The PDK used here is IHP SG13G2 with a modified .lib file: the timing, capacitance and power values were changed, while the .lef, .gds and wire RC files are unchanged. All results below are for the modified .lib, and differ from what the original PDK gives.

## config.mk

```make
export PLATFORM = ihp-sg13g2
export DESIGN_NAME = mac_lookup_arbiter
export DESIGN_NICKNAME = d
export VERILOG_FILES = /design/src/rtl/mac_lookup_arbiter.sv
export SDC_FILE = /design/constraint.sdc
export NUM_CORES = 1
export LEC_CHECK = 0
export ABC_CLOCK_PERIOD_IN_PS = 4400
export BUFFER_PORTS_ARGS = -buffer_cell sg13g2_buf_2
export CORE_AREA = 24 24 303 306
export CTS_CLUSTER_DIAMETER = 100
export DETAILED_ROUTE_END_ITERATION = 12
export DIE_AREA = 0 0 327 330
export LIB_FILES = /design/modified/sg13g2_stdcell_typ_1p20V_25C.lib
export PLACE_DENSITY_LB_ADDON = 0.25
export SYNTH_ARGS = -nofsm -noshare
export SYNTH_HDL_FRONTEND = slang
export SYNTH_SLANG_ARGS = --single-unit
```

## constraint.sdc

```tcl
create_clock -name i_clk -period 4.4 [get_ports i_clk]
set_input_delay 0.66 -clock i_clk [delete_from_list [all_inputs] [get_ports i_clk]]
set_output_delay 0.66 -clock i_clk [all_outputs]
set_load 0.01 [all_outputs]
```

## src/rtl/mac_lookup_arbiter.sv

```systemverilog
// Arbitrates the four receivers' DA-lookup / SA-learn requests onto the single MAC-table port
// and turns each lookup result into a per-port forwarding mask.
module mac_lookup_arbiter #(
  parameter int N_PORTS = 4,
  parameter int KEY_W   = 14,
  parameter int TIMEOUT = 32
) (
  input  logic                              i_clk,
  input  logic                              i_rst,
  input  logic [N_PORTS-1:0]                i_new_da,
  input  logic [N_PORTS-1:0][KEY_W-1:0]     i_da,
  input  logic [N_PORTS-1:0][7:0]           i_da_chk,
  input  logic [N_PORTS-1:0]                i_new_sa,
  input  logic [N_PORTS-1:0][KEY_W-1:0]     i_sa,
  input  logic [N_PORTS-1:0][7:0]           i_sa_chk,
  output logic [N_PORTS-1:0]                o_da_ok,
  output logic                              o_tbl_req,
  output logic                              o_tbl_op,
  output logic [KEY_W-1:0]                  o_tbl_key,
  output logic [7:0]                        o_tbl_chk,
  output logic [1:0]                        o_tbl_port,
  input  logic                              i_tbl_ack,
  input  logic                              i_tbl_hit,
  input  logic [1:0]                        i_tbl_dst,
  output logic [N_PORTS-1:0]                o_fwd_valid,
  output logic [N_PORTS-1:0][N_PORTS-1:0]   o_fwd_mask,
  output logic [15:0]                       o_drop_cnt
);
  localparam int TW = $clog2(TIMEOUT + 1);

  typedef enum logic [1:0] {ST_IDLE, ST_REQ, ST_RESP} state_t;

  state_t                        state_reg, state_next;
  logic [N_PORTS-1:0]            da_pend, sa_pend, da_rise, sa_rise, da_drop, sa_drop;
  logic [N_PORTS-1:0]            da_grant, sa_grant;
  logic [N_PORTS-1:0][KEY_W-1:0] da_key, sa_key;
  logic [N_PORTS-1:0][7:0]       da_chk, sa_chk;
  logic [1:0]                    da_rr_reg, sa_rr_reg;
  logic [2:0]                    da_pick, sa_pick;
  logic                          op_reg, hit_reg;
  logic [1:0]                    port_reg, dst_reg;
  logic [KEY_W-1:0]              key_reg;
  logic [7:0]                    chk_reg;
  logic [TW-1:0]                 timer_reg;
  logic [15:0]                   drop_cnt_reg;
  logic [16:0]                   drop_sum;
  logic                          load, load_op;
  logic [1:0]                    load_port;
  logic [KEY_W-1:0]              load_key;
  logic [7:0]                    load_chk;
  logic                          resp_lookup;
  logic [N_PORTS-1:0]            port_hot, dst_hot, mask_val;

  // Returns {found, index} of the first set request at or after ptr, wrapping.
  function automatic logic [2:0] rr_pick(input logic [N_PORTS-1:0] req, input logic [1:0] ptr);
    logic [2:0] pick;
    logic [1:0] idx;
    pick = '0;
    for (int i = N_PORTS - 1; i >= 0; i--) begin
      idx = ptr + 2'(i);
      if (req[idx]) pick = {1'b1, idx};
    end
    return pick;
  endfunction

  for (genvar gi = 0; gi < N_PORTS; gi++) begin : g_port
    logic             da_prev_reg, sa_prev_reg, da_pend_reg, sa_pend_reg;
    logic [KEY_W-1:0] da_key_reg, sa_key_reg;
    logic [7:0]       da_chk_reg, sa_chk_reg;

    assign da_rise[gi] = i_new_da[gi] & ~da_prev_reg;
    assign sa_rise[gi] = i_new_sa[gi] & ~sa_prev_reg;
    // An edge landing on the grant cycle is a fresh request, not an overwrite.
    assign da_drop[gi] = da_rise[gi] & da_pend_reg & ~da_grant[gi];
    assign sa_drop[gi] = sa_rise[gi] & sa_pend_reg & ~sa_grant[gi];

    always_ff @(posedge i_clk) begin
      if (i_rst) begin
        da_prev_reg <= 1'b0;
        sa_prev_reg <= 1'b0;
        da_pend_reg <= 1'b0;
        sa_pend_reg <= 1'b0;
        da_key_reg  <= '0;
        sa_key_reg  <= '0;
        da_chk_reg  <= '0;
        sa_chk_reg  <= '0;
      end else begin
        da_prev_reg <= i_new_da[gi];
        sa_prev_reg <= i_new_sa[gi];
        da_pend_reg <= (da_pend_reg & ~da_grant[gi]) | da_rise[gi];
        sa_pend_reg <= (sa_pend_reg & ~sa_grant[gi]) | sa_rise[gi];
        if (da_rise[gi]) begin
          da_key_reg <= i_da[gi];
          da_chk_reg <= i_da_chk[gi];
        end
        if (sa_rise[gi]) begin
          sa_key_reg <= i_sa[gi];
          sa_chk_reg <= i_sa_chk[gi];
        end
      end
    end

    assign da_pend[gi]    = da_pend_reg;
    assign sa_pend[gi]    = sa_pend_reg;
    assign da_key[gi]     = da_key_reg;
    assign sa_key[gi]     = sa_key_reg;
    assign da_chk[gi]     = da_chk_reg;
    assign sa_chk[gi]     = sa_chk_reg;
    assign o_fwd_mask[gi] = o_fwd_valid[gi] ? mask_val : '0;
  end

  assign da_pick  = rr_pick(da_pend, da_rr_reg);
  assign sa_pick  = rr_pick(sa_pend, sa_rr_reg);
  assign drop_sum = {1'b0, drop_cnt_reg} + 17'($countones({da_drop, sa_drop}));

  always_comb begin
    state_next = state_reg;
    da_grant   = '0;
    sa_grant   = '0;
    load       = 1'b0;
    load_op    = 1'b0;
    load_port  = '0;
    load_key   = '0;
    load_chk   = '0;
    unique case (state_reg)
      ST_IDLE: begin
        if (da_pick[2]) begin
          da_grant[da_pick[1:0]] = 1'b1;
          load       = 1'b1;
          load_port  = da_pick[1:0];
          load_key   = da_key[da_pick[1:0]];
          load_chk   = da_chk[da_pick[1:0]];
          // Multicast DAs skip the table and flood straight away.
          state_next = da_chk[da_pick[1:0]][0] ? ST_RESP : ST_REQ;
        end else if (sa_pick[2]) begin
          sa_grant[sa_pick[1:0]] = 1'b1;
          load       = 1'b1;
          load_op    = 1'b1;
          load_port  = sa_pick[1:0];
          load_key   = sa_key[sa_pick[1:0]];
          load_chk   = sa_chk[sa_pick[1:0]];
          state_next = ST_REQ;
        end
      end
      ST_REQ: begin
        if (i_tbl_ack || timer_reg == TW'(TIMEOUT - 1)) state_next = ST_RESP;
      end
      ST_RESP: state_next = ST_IDLE;
      default: state_next = ST_IDLE;
    endcase
  end

  always_ff @(posedge i_clk) begin
    if (i_rst) begin
      state_reg    <= ST_IDLE;
      op_reg       <= 1'b0;
      port_reg     <= '0;
      key_reg      <= '0;
      chk_reg      <= '0;
      hit_reg      <= 1'b0;
      dst_reg      <= '0;
      timer_reg    <= '0;
      da_rr_reg    <= '0;
      sa_rr_reg    <= '0;
      drop_cnt_reg <= '0;
    end else begin
      state_reg <= state_next;
      if (load) begin
        op_reg    <= load_op;
        port_reg  <= load_port;
        key_reg   <= load_key;
        chk_reg   <= load_chk;
        hit_reg   <= 1'b0;
        timer_reg <= '0;
      end
      if (da_grant != '0) da_rr_reg <= da_pick[1:0] + 2'd1;
      if (sa_grant != '0) sa_rr_reg <= sa_pick[1:0] + 2'd1;
      if (state_reg == ST_REQ) begin
        timer_reg <= timer_reg + TW'(1);
        if (i_tbl_ack) begin
          hit_reg <= i_tbl_hit & ~op_reg;
          dst_reg <= i_tbl_dst;
        end
      end
      drop_cnt_reg <= drop_sum[16] ? 16'hFFFF : drop_sum[15:0];
    end
  end

  assign resp_lookup = (state_reg == ST_RESP) && !op_reg;
  assign port_hot    = N_PORTS'(1) << port_reg;
  assign dst_hot     = N_PORTS'(1) << dst_reg;
  // Miss floods everywhere but the source; a hit back onto the source port is filtered.
  assign mask_val    = !hit_reg ? ~port_hot : ((dst_reg == port_reg) ? '0 : dst_hot);
  assign o_da_ok     = resp_lookup ? port_hot : '0;
  assign o_fwd_valid = resp_lookup ? port_hot : '0;
  assign o_tbl_req   = (state_reg == ST_REQ);
  assign o_tbl_op    = op_reg;
  assign o_tbl_key   = key_reg;
  assign o_tbl_chk   = chk_reg;
  assign o_tbl_port  = port_reg;
  assign o_drop_cnt  = drop_cnt_reg;
endmodule

```

## ihp-sg13g2_excerpts/config.mk

```make
# Excerpt of ihp-sg13g2/config.mk
# The design's config.mk overrides what is set with ?=.
export DONT_USE_CELLS += \
sg13g2_lgcp_1 \
sg13g2_sighold \
sg13g2_slgcp_1 \
sg13g2_dfrbp_2
export CORE_MARGIN ?= 17.5
export PLACE_DENSITY ?= 0.65
export MIN_ROUTING_LAYER    ?= Metal2
export MAX_ROUTING_LAYER    ?= Metal5
```

## ihp-sg13g2_excerpts/tech.lef

```lef
# Excerpt of ihp-sg13g2/lef/sg13g2_tech.lef
LAYER Metal2
  TYPE ROUTING ;
  DIRECTION VERTICAL ;
  PITCH 0.48 ;
  WIDTH 0.20 ;
END Metal2
LAYER Metal3
  TYPE ROUTING ;
  DIRECTION HORIZONTAL ;
  PITCH 0.42 ;
  WIDTH 0.20 ;
END Metal3
LAYER Metal4
  TYPE ROUTING ;
  DIRECTION VERTICAL ;
  PITCH 0.48 ;
  WIDTH 0.20 ;
END Metal4
LAYER Metal5
  TYPE ROUTING ;
  DIRECTION HORIZONTAL ;
  PITCH 0.42 ;
  WIDTH 0.20 ;
END Metal5
# Excerpt of ihp-sg13g2/lef/sg13g2_stdcell.lef
SITE CoreSite
  CLASS CORE ;
  SIZE 0.48 BY 3.78 ;
END CoreSite
```

## ihp-sg13g2_excerpts/setRC.tcl

```tcl
# Excerpt of ihp-sg13g2/setRC.tcl
# Resistance in kohm and capacitance in pF, per um of wire. Final timing uses extracted values instead.
set_layer_rc -layer Metal2 -resistance 2.53519E-03 -capacitance 1.69121E-04
set_layer_rc -layer Metal3 -resistance 1.54329E-03 -capacitance 1.82832E-04
set_layer_rc -layer Metal4 -resistance 6.31424E-04 -capacitance 1.66454E-04
set_layer_rc -layer Metal5 -resistance 6.84051E-04 -capacitance 8.57431E-05
set_wire_rc -signal -resistance 2.07259E-03 -capacitance 1.73072E-04
set_wire_rc -clock -resistance 2.48603E-03 -capacitance 1.44812E-04
```

## ihp-sg13g2_excerpts/modified/cells.lib

```liberty
/* modified .lib (not the original values) */
/* Excerpt of the modified library that the flow read. Cells: for some kinds of gate, the type with
   the most instances after synthesis of run 1. Some cells of the worst setup path after layout of
   run 1 are included. Delay tables are given for some arcs of that path, cut to the rows and
   columns near its slews and loads. Of an arc's conditions, only those that set its delay on the
   path are kept. Further tables are examples, with their first few index points only. Everything
   else is left out. */
/* /design/modified/sg13g2_stdcell_typ_1p20V_25C.lib (modified) */
library (sg13g2_stdcell_typ_1p20V_25C) {
  delay_model : table_lookup;
  capacitive_load_unit (1,pf);
  leakage_power_unit : "1pW";
  time_unit : "1ns";
  voltage_unit : "1V";
  nom_voltage : 1.2;
  power_lut_template (POWER_7x7ds1) {
    variable_1 : input_transition_time;
    variable_2 : total_output_net_capacitance;
  }
  lu_table_template (TIMING_DELAY_7x7ds1) {
    variable_1 : input_net_transition;
    variable_2 : total_output_net_capacitance;
  }
  power_lut_template (passive_POWER_7x1ds1) {
    variable_1 : input_transition_time;
  }
  cell (sg13g2_a21o_2) {
    area : 14.5152;
    pin (X) {
      direction : "output";
      function : "((A1*A2)+B1)";
      timing () {
        related_pin : "B1";
        timing_sense : positive_unate;
        timing_type : combinational;
        when : "(A1 * !A2)";
        cell_fall (TIMING_DELAY_7x7ds1) {
          index_1 ("0.0186, 0.0966");
          index_2 ("0.001, 0.0468, 0.078");
          values ( \
            "0.14815, 0.247022, 0.295054", \
            "0.191924, 0.29122, 0.339551" \
          );
        }
      }
    }
    pin (A1) {
      direction : "input";
      capacitance : 0.00307265;
      rise_capacitance : 0.00303652;
      fall_capacitance : 0.0031088;
    }
    pin (A2) {
      direction : "input";
      capacitance : 0.00306592;
      rise_capacitance : 0.00309462;
      fall_capacitance : 0.00303723;
    }
    pin (B1) {
      direction : "input";
      capacitance : 0.00291344;
      rise_capacitance : 0.00296299;
      fall_capacitance : 0.0028639;
    }
  }
  cell (sg13g2_a21oi_1) {
    area : 9.072;
    cell_leakage_power : 76.6996;
    pin (Y) {
      direction : "output";
      function : "!((A1*A2)+B1)";
      internal_power () {
        related_pin : "B1";
        rise_power (POWER_7x7ds1) {
          index_1 ("0.0186, 0.0966");
          index_2 ("0.001, 0.0234");
          values ( \
            "0.00266778, 0.00320006", \
            "0.00259707, 0.00290401" \
          );
        }
      }
    }
    pin (A1) {
      direction : "input";
      capacitance : 0.00319476;
      rise_capacitance : 0.00316508;
      fall_capacitance : 0.00322444;
    }
    pin (A2) {
      direction : "input";
      capacitance : 0.00323246;
      rise_capacitance : 0.00328157;
      fall_capacitance : 0.00318335;
    }
    pin (B1) {
      direction : "input";
      capacitance : 0.00305099;
      rise_capacitance : 0.00312573;
      fall_capacitance : 0.00297626;
    }
  }
  cell (sg13g2_and2_1) {
    area : 9.072;
    cell_leakage_power : 97.7031;
    pin (X) {
      direction : "output";
      function : "(A*B)";
      timing () {
        related_pin : "B";
        timing_sense : positive_unate;
        timing_type : combinational;
        cell_rise (TIMING_DELAY_7x7ds1) {
          index_1 ("0.3294, 0.6408");
          index_2 ("0.001, 0.0234, 0.039");
          values ( \
            "0.119546, 0.176762, 0.21079", \
            "0.152018, 0.215269, 0.248932" \
          );
        }
      }
    }
    pin (A) {
      direction : "input";
      capacitance : 0.00261884;
      rise_capacitance : 0.0026207;
      fall_capacitance : 0.00261696;
    }
    pin (B) {
      direction : "input";
      capacitance : 0.0026122;
      rise_capacitance : 0.00266718;
      fall_capacitance : 0.00255722;
    }
  }
  cell (sg13g2_buf_1) {
    area : 7.2576;
    cell_leakage_power : 114.73;
    pin (X) {
      direction : "output";
      function : "A";
      timing () {
        related_pin : "A";
        timing_sense : positive_unate;
        timing_type : combinational;
        cell_rise (TIMING_DELAY_7x7ds1) {
          index_1 ("0.0966, 0.174");
          index_2 ("0.0234, 0.039, 0.0648, 0.108");
          values ( \
            "0.143259, 0.18516, 0.254102, 0.369623", \
            "0.163948, 0.205769, 0.274828, 0.390194" \
          );
        }
      }
    }
    pin (A) {
      direction : "input";
      capacitance : 0.0027387;
      rise_capacitance : 0.0027742;
      fall_capacitance : 0.0027032;
    }
  }
  cell (sg13g2_dfrbpq_1) {
    area : 48.9888;
    cell_leakage_power : 566.673;
    pin (Q) {
      direction : "output";
      function : "IQ";
      timing () {
        related_pin : "CLK";
        timing_sense : non_unate;
        timing_type : rising_edge;
        cell_rise (TIMING_DELAY_7x7ds1) {
          index_1 ("0.0186, 0.0966");
          index_2 ("0.001, 0.0234, 0.039");
          values ( \
            "0.114108, 0.161736, 0.193357", \
            "0.141535, 0.189582, 0.221288" \
          );
        }
      }
    }
    pin (CLK) {
      direction : "input";
      capacitance : 0.00293586;
      rise_capacitance : 0.00314751;
      fall_capacitance : 0.00268893;
      internal_power () {
        rise_power (passive_POWER_7x1ds1) {
          index_1 ("0.0186, 0.0966");
          values ( \
            "0.0113782, 0.0109803" \
          );
        }
      }
    }
    pin (D) {
      direction : "input";
      capacitance : 0.0015048;
      rise_capacitance : 0.0014941;
      fall_capacitance : 0.0015155;
    }
    pin (RESET_B) {
      direction : "input";
      capacitance : 0.00539186;
      rise_capacitance : 0.00540239;
      fall_capacitance : 0.00538308;
    }
    ff (IQ,IQN) {
      clear : "RESET_B'";
      clocked_on : "CLK";
      next_state : "D";
    }
  }
  cell (sg13g2_inv_1) {
    area : 5.4432;
    cell_leakage_power : 44.1022;
    pin (Y) {
      direction : "output";
      function : "!(A)";
      timing () {
        related_pin : "A";
        timing_sense : negative_unate;
        timing_type : combinational;
        cell_rise (TIMING_DELAY_7x7ds1) {
          index_1 ("0.0186, 0.0966, 0.174");
          index_2 ("0.001, 0.0234");
          values ( \
            "0.0234438, 0.0967825", \
            "0.0454101, 0.145212", \
            "0.0563836, 0.183574" \
          );
        }
      }
    }
    pin (A) {
      direction : "input";
      capacitance : 0.00361299;
      rise_capacitance : 0.00367819;
      fall_capacitance : 0.00354779;
    }
  }
  cell (sg13g2_mux4_1) {
    area : 38.1024;
    cell_leakage_power : 320.833;
    pin (X) {
      direction : "output";
      function : "(A0*(!S0*!S1))+(A1*(S0*!S1))+(A2*(!S0*S1))+(A3*(S0*S1))";
      timing () {
        related_pin : "A0";
        timing_sense : positive_unate;
        timing_type : combinational;
        cell_rise (TIMING_DELAY_7x7ds1) {
          index_1 ("0.0186, 0.0966, 0.174");
          index_2 ("0.001, 0.0234");
          values ( \
            "0.10037, 0.158538", \
            "0.124426, 0.182692", \
            "0.144542, 0.203501" \
          );
        }
      }
    }
    pin (A0) {
      direction : "input";
      capacitance : 0.00319976;
      rise_capacitance : 0.00324976;
      fall_capacitance : 0.00314976;
    }
    pin (A1) {
      direction : "input";
      capacitance : 0.0031737;
      rise_capacitance : 0.00322063;
      fall_capacitance : 0.00312678;
    }
    pin (A2) {
      direction : "input";
      capacitance : 0.00319821;
      rise_capacitance : 0.00324622;
      fall_capacitance : 0.00315019;
    }
    pin (A3) {
      direction : "input";
      capacitance : 0.00326923;
      rise_capacitance : 0.0033159;
      fall_capacitance : 0.00322255;
    }
    pin (S0) {
      direction : "input";
      capacitance : 0.0094861;
      rise_capacitance : 0.0113053;
      fall_capacitance : 0.00766693;
    }
    pin (S1) {
      direction : "input";
      capacitance : 0.00577076;
      rise_capacitance : 0.00583429;
      fall_capacitance : 0.00570722;
    }
  }
  cell (sg13g2_nand2_1) {
    area : 7.2576;
    cell_leakage_power : 52.8096;
    pin (Y) {
      direction : "output";
      function : "!(A*B)";
      internal_power () {
        related_pin : "B";
        rise_power (POWER_7x7ds1) {
          index_1 ("0.0186, 0.0966");
          index_2 ("0.001, 0.0234");
          values ( \
            "0.00130434, 0.001403", \
            "0.00120234, 0.00131197" \
          );
        }
      }
    }
    pin (A) {
      direction : "input";
      capacitance : 0.00294365;
      rise_capacitance : 0.00298619;
      fall_capacitance : 0.0029011;
    }
    pin (B) {
      direction : "input";
      capacitance : 0.00303768;
      rise_capacitance : 0.00315795;
      fall_capacitance : 0.0029174;
    }
  }
  cell (sg13g2_nand4_1) {
    area : 10.8864;
    pin (Y) {
      direction : "output";
      function : "!(A*B*C*D)";
      timing () {
        related_pin : "D";
        timing_sense : negative_unate;
        timing_type : combinational;
        cell_fall (TIMING_DELAY_7x7ds1) {
          index_1 ("0.0186, 0.0966, 0.174");
          index_2 ("0.001, 0.0234");
          values ( \
            "0.0622172, 0.195667", \
            "0.0815955, 0.217489", \
            "0.094875, 0.235077" \
          );
        }
      }
    }
    pin (A) {
      direction : "input";
      capacitance : 0.00292845;
      rise_capacitance : 0.00296052;
      fall_capacitance : 0.00289637;
    }
    pin (B) {
      direction : "input";
      capacitance : 0.00307055;
      rise_capacitance : 0.00316912;
      fall_capacitance : 0.00297196;
    }
    pin (C) {
      direction : "input";
      capacitance : 0.00308965;
      rise_capacitance : 0.00320119;
      fall_capacitance : 0.00297811;
    }
    pin (D) {
      direction : "input";
      capacitance : 0.00305933;
      rise_capacitance : 0.0031837;
      fall_capacitance : 0.00293497;
    }
  }
  cell (sg13g2_nor2_1) {
    area : 7.2576;
    cell_leakage_power : 66.3388;
    pin (Y) {
      direction : "output";
      function : "!(A+B)";
    }
    pin (A) {
      direction : "input";
      capacitance : 0.00346638;
      rise_capacitance : 0.00343389;
      fall_capacitance : 0.00349887;
    }
    pin (B) {
      direction : "input";
      capacitance : 0.00332773;
      rise_capacitance : 0.00341176;
      fall_capacitance : 0.00324369;
    }
  }
  cell (sg13g2_nor2b_1) {
    area : 9.072;
    pin (Y) {
      direction : "output";
      function : "!(A+!B_N)";
      timing () {
        related_pin : "B_N";
        timing_sense : positive_unate;
        timing_type : combinational;
        cell_rise (TIMING_DELAY_7x7ds1) {
          index_1 ("0.0186, 0.0966, 0.174");
          index_2 ("0.0234, 0.039, 0.0648");
          values ( \
            "0.184911, 0.266625, 0.401639", \
            "0.215656, 0.297621, 0.432772", \
            "0.235441, 0.317375, 0.452625" \
          );
        }
      }
    }
    pin (A) {
      direction : "input";
      capacitance : 0.00333277;
      rise_capacitance : 0.00341701;
      fall_capacitance : 0.00324852;
    }
    pin (B_N) {
      direction : "input";
      capacitance : 0.00258316;
      rise_capacitance : 0.00261759;
      fall_capacitance : 0.00254874;
    }
  }
  cell (sg13g2_o21ai_1) {
    area : 9.072;
    cell_leakage_power : 86.1152;
    pin (Y) {
      direction : "output";
      function : "!((A1+A2)*B1)";
      timing () {
        related_pin : "B1";
        timing_sense : negative_unate;
        timing_type : combinational;
        when : "(!A1 * A2)";
        cell_fall (TIMING_DELAY_7x7ds1) {
          index_1 ("0.0186, 0.0966");
          index_2 ("0.001, 0.0234, 0.039");
          values ( \
            "0.0360284, 0.147997, 0.223828", \
            "0.0605561, 0.194588, 0.27156" \
          );
        }
      }
    }
    pin (A1) {
      direction : "input";
      capacitance : 0.00323669;
      rise_capacitance : 0.00332561;
      fall_capacitance : 0.00314776;
    }
    pin (A2) {
      direction : "input";
      capacitance : 0.00320698;
      rise_capacitance : 0.00338644;
      fall_capacitance : 0.00302751;
    }
    pin (B1) {
      direction : "input";
      capacitance : 0.00308124;
      rise_capacitance : 0.00316764;
      fall_capacitance : 0.00299485;
    }
  }
  cell (sg13g2_or2_1) {
    area : 9.072;
    cell_leakage_power : 93.0649;
    pin (X) {
      direction : "output";
      function : "(A+B)";
      timing () {
        related_pin : "A";
        timing_sense : positive_unate;
        timing_type : combinational;
        cell_rise (TIMING_DELAY_7x7ds1) {
          index_1 ("0.0186, 0.0966, 0.174");
          index_2 ("0.001, 0.0234");
          values ( \
            "0.0400204, 0.0868621", \
            "0.0664066, 0.11362", \
            "0.0834229, 0.131253" \
          );
        }
      }
    }
    pin (A) {
      direction : "input";
      capacitance : 0.0025675;
      rise_capacitance : 0.00255767;
      fall_capacitance : 0.00257732;
    }
    pin (B) {
      direction : "input";
      capacitance : 0.002389;
      rise_capacitance : 0.00244292;
      fall_capacitance : 0.00233508;
    }
  }
  cell (sg13g2_tiehi) {
    area : 7.2576;
    cell_leakage_power : 61.5501;
    pin (L_HI) {
      direction : "output";
      function : "1";
    }
  }
  cell (sg13g2_xnor2_1) {
    area : 14.5152;
    cell_leakage_power : 138.285;
    pin (Y) {
      direction : "output";
      function : "!(A^B)";
      timing () {
        related_pin : "A";
        timing_sense : non_unate;
        timing_type : combinational;
        cell_fall (TIMING_DELAY_7x7ds1) {
          index_1 ("0.0966, 0.174");
          index_2 ("0.001, 0.0234");
          values ( \
            "0.083329, 0.194976", \
            "0.103617, 0.2294" \
          );
        }
      }
    }
    pin (A) {
      direction : "input";
      capacitance : 0.00708346;
      rise_capacitance : 0.00712527;
      fall_capacitance : 0.00704164;
    }
    pin (B) {
      direction : "input";
      capacitance : 0.00641127;
      rise_capacitance : 0.00643811;
      fall_capacitance : 0.00638443;
    }
  }
}
```

The following results are with the modified .lib, not the original.
* Yosys cells after proc, flatten, opt, wreduce, memory -nomap -nowiden *
Index checks and enable logic that the tools add are counted.

storage, ports and cells
  register bits = 248
  input bits = 190
  output and inout port bits = 66

cells by class
  add/subtract/negate cells = 17
  order comparisons = 12
  eq/ne operators = 6
  shift operators = 2
  mux-type cells = 73
  bitwise gates (word level) = 59
  reductions and logical operators = 11

operators by type and width
  operator             number
  $mux 14              5
  $bmux 14 s2          2
  $mux 4               12
  $mux 8               5
  $and 1x1->1          33
  $bmux 8 s2           2
  $lt 2x3->1 const B   10
  $mux 3               8
  $mux 1               18
  $add 16x4->17        1
  $not 1->1            17
  $bmux 1 s2           8
  $mux 16              1
  $mux 2               7
  $mux 6               2
  $add 1x1->2          4
  $add 2x1->2 const B  4
  $add 2x2->2 const B  4
  $or 1x1->1           8
  $reduce_bool 4->1    2
  $shl 1x2->4 const A  2
  $add 2x2->3          2
  $add 6x1->6 const B  1
  $eq 6x5->1 const B   1
  16 further kinds     21

* Longest topological paths before layout *
Gate-level depths: netlist of run 1.

  depth in word-level cells = 21
  depth in mapped cells = 18
  gate-level depth less buffers = 12

* Worst setup path before layout of run 1 *
OpenSTA, ideal clock, no wires.

  path type = input to register
  start = input port i_new_da[0]
  end = register drop_cnt_reg[11], in the netlist o_drop_cnt[11]
  library setup time = 92 ps
  arrival time = 2348 ps
  data required time = 4308 ps
  setup slack = 1960 ps
  cell stages on the path = 14
  cells stage by stage = nand2b_1 > buf_1 > nor3_2 > xnor2_1 > xnor2_1 > xnor2_1 > a21o_1 > buf_1 > or3_1 > a21o_2 > a21oi_2 > buf_4 > and4_1 > nor3_2

between the ends
  cells in the longest elaborated chain, start to end = 8

ends and longest elaborated chain
  item                               RTL line  text
  start: declaration                 10        input logic [N_PORTS-1:0] i_new_da,
  $and 1x1->1                        71        assign da_rise[gi] = i_new_da[gi] & ~da_prev_reg;
  $and 1x1->1 (2 in a row)           74        assign da_drop[gi] = da_rise[gi] & da_pend_reg & ~da_grant[gi];
  $add 1x1->2 (not written as such)  114       assign drop_sum = {1'b0, drop_cnt_reg} + 17'($countones({da_drop, sa_drop}));
  $add 2x2->3 (not written as such)  114
  $add 3x3->4 (not written as such)  114
  $add 16x4->17                      114
  $mux 16                            185       drop_cnt_reg <= drop_sum[16] ? 16'hFFFF : drop_sum[15:0];
  end signal: assignment             185
  end: declaration                   45        logic [15:0] drop_cnt_reg;

Every way passes these cells.
A chain may end at the register's enable or synchronous reset.

* Worst setup path after layout of run 1 *
  start = input port i_new_sa[0]
  end = register drop_cnt_reg[9], in the netlist o_drop_cnt[9]

between the ends
  cells in the longest elaborated chain, start to end = 8

ends and longest elaborated chain
  item                               RTL line  text
  start: declaration                 13        input logic [N_PORTS-1:0] i_new_sa,
  $and 1x1->1                        72        assign sa_rise[gi] = i_new_sa[gi] & ~sa_prev_reg;
  $and 1x1->1 (2 in a row)           75        assign sa_drop[gi] = sa_rise[gi] & sa_pend_reg & ~sa_grant[gi];
  $add 1x1->2 (not written as such)  114
  $add 2x2->3 (not written as such)  114
  $add 3x3->4 (not written as such)  114
  $add 16x4->17                      114
  $mux 16                            185

Every way passes these cells.

* Cells and area after synthesis of run 1, for the excerpt's cell types *
instances and area
  cell type         number  total area (µm²)
  nand2_1           402     2917.6
  dfrbpq_1          248     12149.2
  a21oi_1           232     2104.7
  buf_1             116     841.9
  mux4_1            44      1676.5
  nor2_1            41      297.6
  nor2b_1           27      244.9
  inv_1             27      147.0
  o21ai_1           23      208.7
  and2_1            17      154.2
  xnor2_1           15      217.7
  or2_1             10      90.7
  nand4_1           7       76.2
  a21o_2            1       14.5
  tiehi             1       7.3
  other types (22)  170     1980.2
  all cells         1381    23128.9

* Cell delays on the worst setup path of the routed design of run 1 *
With extracted wires. A load is pins plus wire; the timer also models wire resistance, so a delay can differ from the table's value at that load.

launch
  path type = input to register
  input arrival = 0.6600 ns

arc by arc
  cell type  timing arc  transitions   wire delay to the input (ns)  input slew (ns)  fanout  load capacitance (pF)  cell delay (ns)  output arrival (ns)
  buf_2      A to X      rise to rise  0.0001                        0.0002           3       0.0106                 0.0593           0.7194
  nor2b_1    B_N to Y    rise to rise  0.0001                        0.0304           8       0.0570                 0.3649           1.0844
  and2_1     B to X      rise to rise  0.0018                        0.4323           3       0.0126                 0.1609           1.2471
  o21ai_1    B1 to Y     rise to fall  0.0001                        0.0544           3       0.0131                 0.1129           1.3601
  a21oi_1    A1 to Y     fall to rise  0.0001                        0.1377           1       0.0089                 0.1679           1.5281
  xnor2_1    A to Y      rise to fall  0.0001                        0.1259           3       0.0187                 0.1831           1.7113
  a221oi_1   B1 to Y     fall to rise  0.0003                        0.1422           2       0.0122                 0.3040           2.0156
  nor3_2     C to Y      rise to fall  0.0002                        0.2734           6       0.0254                 0.1185           2.1343
  a21o_2     B1 to X     fall to fall  0.0003                        0.0873           3       0.0207                 0.2292           2.3637
  a21oi_2    A1 to Y     fall to rise  0.0004                        0.0715           6       0.0238                 0.1658           2.5299
  buf_1      A to X      rise to rise  0.0002                        0.1555           8       0.0411                 0.2060           2.7362
  nand4_1    D to Y      rise to fall  0.0005                        0.1661           1       0.0038                 0.1110           2.8477
  a221oi_1   A2 to Y     fall to rise  0.0000                        0.0686           1       0.0018                 0.1855           3.0332

end of the path
  arrival time = 3.0332 ns
  data required time = 4.5526 ns
  setup slack = 1.5194 ns

The following results are with the modified .lib, not the original.
==> results of run 1 <==
-- through the flow --
| step | cell area, sq um | setup slack [ps] | cells | power, W |
|---|---|---|---|---|
| 6_report | 29000 | 1520 | 1919 | 0.00604 |
| 3_3_place_gp | 27100 | 1340 | 1874 | 0.00432 |
| 3_5_place_dp | 27100 | 1240 | 1874 | 0.00433 |
| 4_1_cts | 29000 | 1540 | 1919 | 0.00608 |
| 2_1_floorplan | 24900 | 1960 | 1631 | 0.00402 |
| 5_1_grt | 29000 | 1280 | 1919 | 0.00625 |
-- power by group through the flow --
stage                     logic [W]  registers [W]  clock network (W)
after floorplan            0.000602        0.00342                  0
after global placement     0.000877        0.00345                  0
after detailed placement   0.000881        0.00345                  0
after CTS                  0.000884        0.00343            0.00177
after global routing       0.000964        0.00344            0.00185
final                      0.000870        0.00342            0.00175
-- layout make-up --
type	count	area, sq um
sequential	248	12100
multi-input combinational	973	9790
fill	4916	47900
tie	252	1830
inverter	27	147
clock inverter	2	14.5
clock buffer	43	1890
timing repair buffer	374	3180
-- cells by family (layout without fill, tap and decap cells) --
kind of cell    Yosys count  after routing  synth area share [%]
buf+inv                 158            446                  5.07
xor+xnor                 15             15                 0.941
other cells               2            252                0.0628
mux                      47             47                  7.48
compound gates          312            312                  13.1
flops                   248            248                  52.5
simple gates            599            599                  20.8
-- worst reg2reg max path: cells and delay by family (launching register included) --
family	cells	stage delay (ps)
AOI/OAI and AO/OA	5	1080
and+or+nand+nor	5	750
buffers and inverters	2	380
xor gates and xnor gates	2	320
DFF	1	140
-- synthesized netlist by cell type, drive strengths merged (3+ instances only) --
| master | count | area share (%) |
|---|---|---|
| o21ai | 23 | 0.90 |
| buf | 131 | 4.4 |
| a221oi | 8 | 0.50 |
| and4 | 3 | 0.19 |
| nand3 | 15 | 0.59 |
| nor2b | 29 | 1.2 |
| a21oi | 248 | 10 |
| nand2 | 402 | 13 |
| mux2 | 3 | 0.24 |
| nand2b | 16 | 0.63 |
| a21o | 4 | 0.23 |
| nor3 | 28 | 1.3 |
| a22oi | 29 | 1.4 |
| inv | 27 | 0.64 |
| and3 | 9 | 0.49 |
| or2 | 10 | 0.39 |
| dfrbpq | 248 | 53 |
| nand3b | 3 | 0.16 |
| nand4 | 7 | 0.33 |
| and2 | 17 | 0.67 |
| nor2 | 42 | 1.3 |
| nor4 | 11 | 0.56 |
| mux4 | 44 | 7.2 |
| xnor2 | 15 | 0.94 |
| or3 | 5 | 0.27 |
-- metal layers --
layer | routed length [um] | up-vias | track usage (%)
Metal3 | 28300 | 117 | 12.2
Metal2 | 31200 | 4917 | 16.9
Metal5 | 60 | - | 0
Metal1 | - | 5729 | -
Metal4 | 710 | 6 | 0.115
-- final timing paths --
path / slack, ps / endpoint / cells past startpoint / start
hold reg to reg: 240 / o_tbl_key[1] / 2 / o_tbl_key[1]
setup reg to reg: 1640 / o_drop_cnt[9] / 14 / g_port[1].da_pend_reg
setup / recovery: 1520 / o_drop_cnt[9] / 13 / i_new_sa[0]
hold / removal: 240 / o_tbl_key[1] / 2 / o_tbl_key[1]
-- cell usage in the layout, fill, tap and decap left out, types with 16 or more instances in the layout --
master	netlist	layout
nor2_1	41	41
mux4_1	44	44
a21oi_2	16	16
nor3_1	22	22
dfrbpq_1	248	248
buf_1	116	121
o21ai_1	23	23
inv_1	27	27
buf_2	8	253
and2_1	17	17
nand2b_1	16	16
nor2b_1	27	27
a21oi_1	232	232
tiehi	1	248
buf_16	0	41
a22oi_1	29	29
nand2_1	402	402
==> results.md, run 1 <==
- Status: completed
- Fin Setup TNS: 0 ps
- Count of final hold-check violations: 0
- Worst min path class: reg2reg
- Most Frequent Cell on Critical Path: a221oi_1
- Total GRT Usage: 7.20%
- Switching pwr: 0.00138 W
- DP Wirelength: 49.2 mm
- Setup Fix Bufs, Post-CTS: 0
- Die Span X: 327 um
- Internal Power: 0.00465 W
- Initial core utilization: 30.1%
- Switch share: 22.9%
- Final core utilization: 37.7%
- Worst path cell trace: buf_2 -> nor2b_1 -> and2_1 -> o21ai_1 -> a21oi_1 -> xnor2_1 -> a221oi_1 -> nor3_2 -> a21o_2 -> a21oi_2 -> buf_1 -> nand4_1 -> a221oi_1
- CTS clk-pin slew, worst paths: 20 ps
- Req. time, crit path: 4550 ps
- Synth Flop Type: dfrbpq_1
- Max Cap Violations: 0
- Die footprint: 108,000 sq um
- Wire per inst: 31.4 um
- Max-slew violations: 0
- Share of total power in the clock network: 28.9%
- Via count: 10,800
- Slowest stage delay, CP: 360 ps
- Initial antenna violation count: 0
- Critical path class: in2reg
- CP arrival: 3030 ps
- Seq pwr share: 56.7%
- Final #Nets: 2,107
- Power Density: 208 nW/um^2
- Leakage dissipation: 3280 nW
- GPL Wtd Cong: 0.567
- Cell Area, Synth: 23,100 sq um
- TritonCTS clock tree: built
- Post-synthesis sequential area ratio: 52.5%
- Combinational share of power: 14.4%
- Avg Cell Area, Syn: 16.7 sq um
- Die height: 330 um
- Num rows: 73
- Routed WL: 60.3 mm
- # DRC: 0
- Max-fanout violation count: 0
- Buf/Inv on CP: 2
- Via-to-Cell Ratio: 5.61
- Clk_skew: 5.68 ps
- GRT overflow: 0
- Yosys cell types: 37
- DRT iter0 DRCs: 488
- Port Buffers: 251
- H-tree lvl count: 3
- Worst-case vdd ir drop: 3400 uV
- Family with the most delay on the worst path: compound AO/OA/AOI/OAI gates
- Root buffer cell: buf_16
- Crit end category: flip-flop
- Final setup vio count: 0
- Post-layout min period: 2880 ps
- N_taps: 0
- TritonRoute pass-1 iters: 4
- Core Region: 77,000 sq um
- Hold_buf cts: 0
- Final ANT Viol Nets: 0
- Crit-path max FO: 8
- Tcrit/Tclk final: 65.5%
- RSZ-0062 raised after global routing: no
- Slowest CP cell: nor2b_1
- Area growth syn-to-layout: 25.4%
- Fmax achieved: 347 MHz
- Largest net degree at the start of global routing: 9
- Top Ports: 256
- Worst-skew pair later-pin latency: 260 ps
- Number of synthesized register bits: 248
- Post-Syn Instances: 1,381
- CTS resizes: 0
- Actual slew at the worst max-slew pin: 726 ps
- Num CTS Buffers: 41
- Clock sink total: 248
- Slew headroom: 71.0%
- Share of cells above drive strength 1: 16.9%
- Yosys warns: 1
- Vias in the first global route: 11,500
- First-pass GRT wire length: 87.7 mm
- Clk buf depth: 3
- CP Launch Type: input pin
- Diode count: 0
- Hold_ws: 242 ps
Note: power is estimated with default switching activity, not from simulation.
==> run 2: changes to the inputs <==
--- a/config.mk
+++ b/config.mk
@@ -5,7 +5,7 @@
 export SDC_FILE = /design/constraint.sdc
 export NUM_CORES = 1
 export LEC_CHECK = 0
-export ABC_CLOCK_PERIOD_IN_PS = 4400
+export ABC_CLOCK_PERIOD_IN_PS = 2700
 export BUFFER_PORTS_ARGS = -buffer_cell sg13g2_buf_2
 export CORE_AREA = 24 24 303 306
 export CTS_CLUSTER_DIAMETER = 100
==> constraint.sdc (replaced) <==
create_clock -name i_clk -period 2.7 [get_ports i_clk]
set_input_delay 0.405 -clock i_clk [delete_from_list [all_inputs] [get_ports i_clk]]
set_output_delay 0.405 -clock i_clk [all_outputs]
set_load 0.01 [all_outputs]
The following results are with the modified .lib, not the original.
==> results.md, run 2 (synthesized netlist as in run 1, its figures left out) <==
- CP Launch Type: flip-flop
- Vias in the first global route: 11,800 (+1.9%)
- DP Wirelength: 50.2 mm (+2.0%)
- Initial antenna violation count: 0 (unchanged)
- Final setup vio count: 0 (unchanged)
- Commonest non-fill, non-tap cell in the layout: nand2_1
- Max-slew violations: 0 (unchanged)
- Register area: 12,100 sq um (unchanged)
- Die footprint: 108,000 sq um (unchanged)
- Fmax achieved: 396 MHz
- Crit-path max FO: 8 (unchanged)
- N_taps: 0 (unchanged)
- Slew headroom: 81.1% (+10 points)
- Worst min path class: reg2reg
- CTS clk-pin slew, worst paths: 20 ps (about the same)
- Clk_skew: 10.9 ps (+5.17 ps)
- TritonCTS clock tree: built
- Final ANT Viol Nets: 0 (unchanged)
- Clock sink total: 248 (unchanged)
- Tcrit/Tclk final: 93.6%
- Power Density: 338 nW/um^2 (+62%)
- Routed WL: 61.3 mm (+1.7%)
- Area growth syn-to-layout: 25.9%
- Share of total power in the clock network: 28.7% (-0.2 points)
- Critical path class: reg2reg
- RSZ-0062 raised after global routing: no
- Crit end category: flip-flop
- Internal Power: 0.00757 W (+63%)
- Initial core utilization: 30.1% (unchanged)
- GRT overflow: 0 (unchanged)
- Core Region: 77,000 sq um (unchanged)
- H-tree lvl count: 3 (unchanged)
- Worst-case vdd ir drop: 5870 uV (+73%)
- Worst-skew pair later-pin latency: 270 ps (about the same)
- Status: completed
- First-pass GRT wire length: 89.1 mm (+1.6%)
- Multi-input gate area: 9810 sq um (+0.20%)
- Switching pwr: 0.00227 W (+64%)
- Port Buffers: 251 (unchanged)
- Final core utilization: 37.9% (+0.16 points)
- Die Span X: 327 um (unchanged)
- Post-layout min period: 2530 ps
- Actual slew at the worst max-slew pin: 473 ps (-253 ps)
- Num rows: 73 (unchanged)
- Combinational share of power: 14.6% (+0.2 points)
- Switch share: 23.0% (+0.17 points)
- Req. time, crit path: 2880 ps (-1670 ps)
- GPL Wtd Cong: 0.566 (-0.19%)
- Share of cells above drive strength 1: 17.2% (+0.24 points)
- Fin Setup TNS: 0 ps (unchanged)
- Die height: 330 um (unchanged)
- Seq pwr share: 56.7% (about the same)
- Fill cells: 4,898 (-0.37%)
- Diode count: 0 (unchanged)
- DRT iter0 DRCs: 385 (-21%)
- Max Cap Violations: 0 (unchanged)
- Wire per inst: 31.7 um (+0.97%)
- # DRC: 0 (unchanged)
- Count of final hold-check violations: 0 (unchanged)
- Top Ports: 256 (unchanged)
- Post-route insts no fill: 1,933 (+0.73%)
- TritonRoute pass-1 iters: 5 (+1)
- Post-Place Cells: 1,884 (+0.53%)
- CP arrival: 2700 ps (-330 ps)
- Max-fanout violation count: 0 (unchanged)
- Leakage dissipation: 3270 nW (-0.21%)
- Total GRT Usage: 7.35% (+0.14 points)
- Via-to-Cell Ratio: 5.63 (+0.35%)
- Largest net degree at the start of global routing: 9 (unchanged)
- Clk buf depth: 3 (unchanged)
- Via count: 10,900 (+1.1%)
- Num CTS Buffers: 41 (unchanged)
- Most frequent cells in the layout: 402 x nand2_1, 257 x buf_2, 248 x dfrbpq_1, 248 x tiehi, 232 x a21oi_1
- Root buffer cell: buf_16
- Final #Nets: 2,123 (+0.76%)
run 2: changes by cell type in the layout (fill, tap and decap cells not counted):
cell | before | now
a21o_1 | 3 | 2
a21o_2 | 1 | 2
buf_1 | 121 | 131
buf_2 | 253 | 257
buf_4 | 1 | 2
buf_8 | 1 | 0
inv_2 | 2 | 0
inv_4 | 0 | 2
nor3_1 | 22 | 21
nor3_2 | 6 | 7
nor4_1 | 10 | 9
nor4_2 | 1 | 2
run 2: final cells by class:
cell class | instances | area share (%)
sequential | 248 | 41.7
multi-input combinational | 973 | 33.7
timing repair buffer | 390 | 11.4
clock buffer | 41 | 6.38
tie | 252 | 6.28
inverter | 27 | 0.504
clock inverter | 2 | 0.0747
run 2: power by group through the flow:
stage / clock network, W / logic (W) / registers [W]
6_report: 0.00282 / 0.00144 / 0.00558
3_5_place_dp: 0 / 0.00144 / 0.00562
2_1_floorplan: 0 / 0.000981 / 0.00557
5_1_grt: 0.00301 / 0.00159 / 0.00560
4_1_cts: 0.00286 / 0.00145 / 0.00558
3_3_place_gp: 0 / 0.00143 / 0.00562
run 2: worst paths after layout:
check / startpoint / end / slack [ps] / cells past startpoint
max: g_port[2].da_pend_reg / o_drop_cnt[10] / 170 / 14
min: o_tbl_key[13] / o_tbl_key[13] / 240 / 2
max reg2reg: g_port[2].da_pend_reg / o_drop_cnt[10] / 170 / 14
min reg2reg: o_tbl_key[13] / o_tbl_key[13] / 240 / 2
run 2: timing repair:
| item | 4_1_cts | 5_1_grt |
|---|---|---|
| hold buffers | 0 | 0 |
| resized for setup | 0 | 5 |
| setup endpoints to repair | 0 | 11 |
| setup buffers | 0 | 6 |
run 2: critical path: stages, from the launching register on:
cell,delay (ps)
dfrbpq_1,160
buf_1,120
a221oi_1,310
nor2_2,180
a21oi_2,170
xnor2_1,150
xnor2_1,170
a221oi_1,220
buf_2,120
nor3_2,60
a21o_2,220
a21oi_2,180
buf_2,170
a21oi_1,110
nor3_1,110
run 2: per-stage QoR:
step | hold slack, ps | setup slack [ps] | total power, W | cell area (sq um)
final | 237 | 174 | 0.00984 | 29100
after global routing | 223 | 12.3 | 0.0102 | 29100
after CTS | 230 | 96.9 | 0.00990 | 29100
after detailed placement | 236 | 83.4 | 0.00707 | 27200
after global placement | 233 | 126 | 0.00705 | 27200
after floorplan | 228 | 510 | 0.00655 | 24900
run 2: routing by layer:
metal / up-vias / track usage, % / wire (um)
Metal1: 5787 / - / -
Metal2: 4945 / 17.4 / 32000
Metal3: 151 / 12.3 / 28200
Metal4: 3 / 0.270 / 1180
Metal5: - / 0 / 19
==> run 3: changes to the inputs <==
--- a/config.mk
+++ b/config.mk
@@ -7,6 +7,8 @@
 export LEC_CHECK = 0
 export ABC_CLOCK_PERIOD_IN_PS = 2700
 export BUFFER_PORTS_ARGS = -buffer_cell sg13g2_buf_2
+export CELL_PAD_IN_SITES_DETAIL_PLACEMENT = 0
+export CELL_PAD_IN_SITES_GLOBAL_PLACEMENT = 1
 export CORE_AREA = 24 24 303 306
 export CTS_CLUSTER_DIAMETER = 100
 export DETAILED_ROUTE_END_ITERATION = 12
The following results are with the modified .lib, not the original.
==> results.md, run 3 (synthesized netlist as in run 1, its figures left out) <==
- Status: completed
- Root buffer cell: buf_16
- Slowest CP cell: nor4_1
- Internal Power: 0.00759 W (+0.19%)
- Num rows: 73 (unchanged)
- Port Buffers: 251 (unchanged)
- Commonest non-fill, non-tap cell in the layout: nand2_1
- CP arrival: 2700 ps (about the same)
- Max-slew violations: 0 (unchanged)
- Max-fanout violation count: 0 (unchanged)
- Switch share: 22.9% (-0.12 points)
- Via count: 10,800 (-0.55%)
- TritonRoute pass-1 iters: 4 (-1)
- Worst-case vdd ir drop: 20,300 uV (+250%)
- Initial core utilization: 30.1% (unchanged)
- Slowest stage delay, CP: 290 ps (-20 ps)
- Initial antenna violation count: 0 (unchanged)
- Worst-skew pair later-pin latency: 260 ps (about the same)
- Critical path class: reg2reg
- GPL Wtd Cong: 0.565 (-0.18%)
- Final setup vio count: 0 (unchanged)
- Crit end category: flip-flop
- Fin Setup TNS: 0 ps (unchanged)
- Area growth syn-to-layout: 26.0% (about the same)
- Slew headroom: 73.2% (-7.9 points)
- Top Ports: 256 (unchanged)
- Switching pwr: 0.00226 W (-0.47%)
- Die height: 330 um (unchanged)
- Final core utilization: 37.9% (about the same)
- Setup WS pre-CTS: -12.1 ps (-95.5 ps)
- Clk_skew: 7.28 ps (-3.58 ps)
- Via-to-Cell Ratio: 5.60 (-0.55%)
- Num CTS Buffers: 41 (unchanged)
- H-tree lvl count: 3 (unchanged)
- Die Span X: 327 um (unchanged)
- Seq pwr share: 56.7% (about the same)
- Crit-path max FO: 8 (unchanged)
- Hold_ws: 240 ps (+2.80 ps)
- Worst Setup Slack, final: 157 ps (-16.8 ps)
- Count of final hold-check violations: 0 (unchanged)
- Most frequent cells in the layout: 402 x nand2_1, 258 x buf_2, 248 x dfrbpq_1, 248 x tiehi, 232 x a21oi_1
- Final ANT Viol Nets: 0 (unchanged)
- DRT iter0 DRCs: 453 (+18%)
- CTS clk-pin slew, worst paths: 20 ps (about the same)
- Vias in the first global route: 11,700 (-0.67%)
- Die footprint: 108,000 sq um (unchanged)
- Fmax achieved: 393 MHz (-0.66%)
- Share of cells above drive strength 1: 17.1% (-0.052 points)
- Clock sink total: 248 (unchanged)
- Leakage dissipation: 3260 nW (-0.19%)
- Share of total power in the clock network: 28.8% (about the same)
- Final #Nets: 2,123 (unchanged)
- Max Cap Violations: 0 (unchanged)
- RSZ-0062 raised after global routing: no
- Largest net degree at the start of global routing: 9 (unchanged)
- Routed WL: 62.1 mm (+1.2%)
- Post-layout min period: 2540 ps (+16.8 ps)
- Total GRT Usage: 7.43% (+0.082 points)
- Combinational share of power: 14.5% (about the same)
- Worst min path class: reg2reg
- Worst path cell trace: nor2b_1 -> nor4_1 -> nor3_2 -> a21oi_2 -> xnor2_1 -> xnor2_1 -> a221oi_1 -> buf_2 -> nor3_2 -> a21o_2 -> a21oi_2 -> buf_1 -> nand4_1 -> a221oi_1
- Req. time, crit path: 2850 ps (-30 ps)
- Tcrit/Tclk final: 94.2% (+0.62 points)
- Clk buf depth: 3 (unchanged)
- DP Wirelength: 50.5 mm (+0.67%)
- TritonCTS clock tree: built
- CP Launch Type: flip-flop
- # DRC: 0 (unchanged)
- Core Region: 77,000 sq um (unchanged)
- Actual slew at the worst max-slew pin: 671 ps (+198 ps)
- Diode count: 0 (unchanged)
- Power Density: 338 nW/um^2 (about the same)
- N_taps: 0 (unchanged)
- First-pass GRT wire length: 90.2 mm (+1.3%)
- GRT overflow: 0 (unchanged)
- Wire per inst: 32.1 um (+1.2%)
==> run 3: cell types whose count changed in the layout (fill, tap and decap cells not counted) <==
cell and change:
buf_8 +2, a21o_1 +1, a21o_2 -1, buf_1 -1, buf_2 +1, buf_4 -1
inv_4 -1, nor4_1 +1, nor4_2 -1
==> run 3: worst max-delay path, delay by kind of cell (launching register included) <==
kind	cells	cell delay [ps]
AOI/OAI and AO/OA	5	1010
buffers and inverters	2	240
xor gates and xnor gates	2	330
and+or+nand+nor	5	670
DFF	1	180
==> run 3: cell type report <==
cell class	instances	area (sq um)
clock inverters	1	10.9
flip-flops and latches	248	12100
multi-input cells	973	9800
tie cells	252	1830
repair buffers	390	3320
clock buffers	42	1880
inverters	27	147
fillers	4940	47800
==> run 3: what timing repair did <==
action,4_1_cts,5_1_grt
endpoints found under the setup margin,0,10
hold buffers,0,0
resized for setup,0,1
setup buffers,0,3
==> run 3: per-layer routing <==
| metal | track usage (%) | vias to the layer above | wire length (um) |
|---|---|---|---|
| Metal5 | 0 | - | 15 |
| Metal2 | 17.6 | 4931 | 32400 |
| Metal4 | 0 | 2 | 730 |
| Metal1 | - | 5767 | - |
| Metal3 | 12.6 | 126 | 28900 |
==> run 3: final timing paths <==
path / slack [ps] / to / cells after the start / from
hold / removal: 240 / o_tbl_key[10] / 2 / o_tbl_key[10]
setup / recovery: 160 / o_drop_cnt[9] / 14 / g_port[0].da_pend_reg
setup reg to reg: 160 / o_drop_cnt[9] / 14 / g_port[0].da_pend_reg
hold reg to reg: 240 / o_tbl_key[10] / 2 / o_tbl_key[10]
==> run 3: power groups by stage <==
stage	combinational [W]	sequential [W]	clock, W
3_5_place_dp	0.00144	0.00563	0
5_1_grt	0.00159	0.00561	0.00303
2_1_floorplan	0.000981	0.00557	0
3_3_place_gp	0.00144	0.00562	0
6_report	0.00143	0.00559	0.00283
4_1_cts	0.00145	0.00559	0.00288
==> run 3: through the flow <==
stage | instance area [sq um] | instances | total power, W
floorplan | 24900 | 1631 | 0.00655
global placement | 27200 | 1887 | 0.00706
detailed placement | 27200 | 1887 | 0.00707
CTS | 29100 | 1930 | 0.00992
global route | 29100 | 1933 | 0.0102
finish | 29100 | 1933 | 0.00985
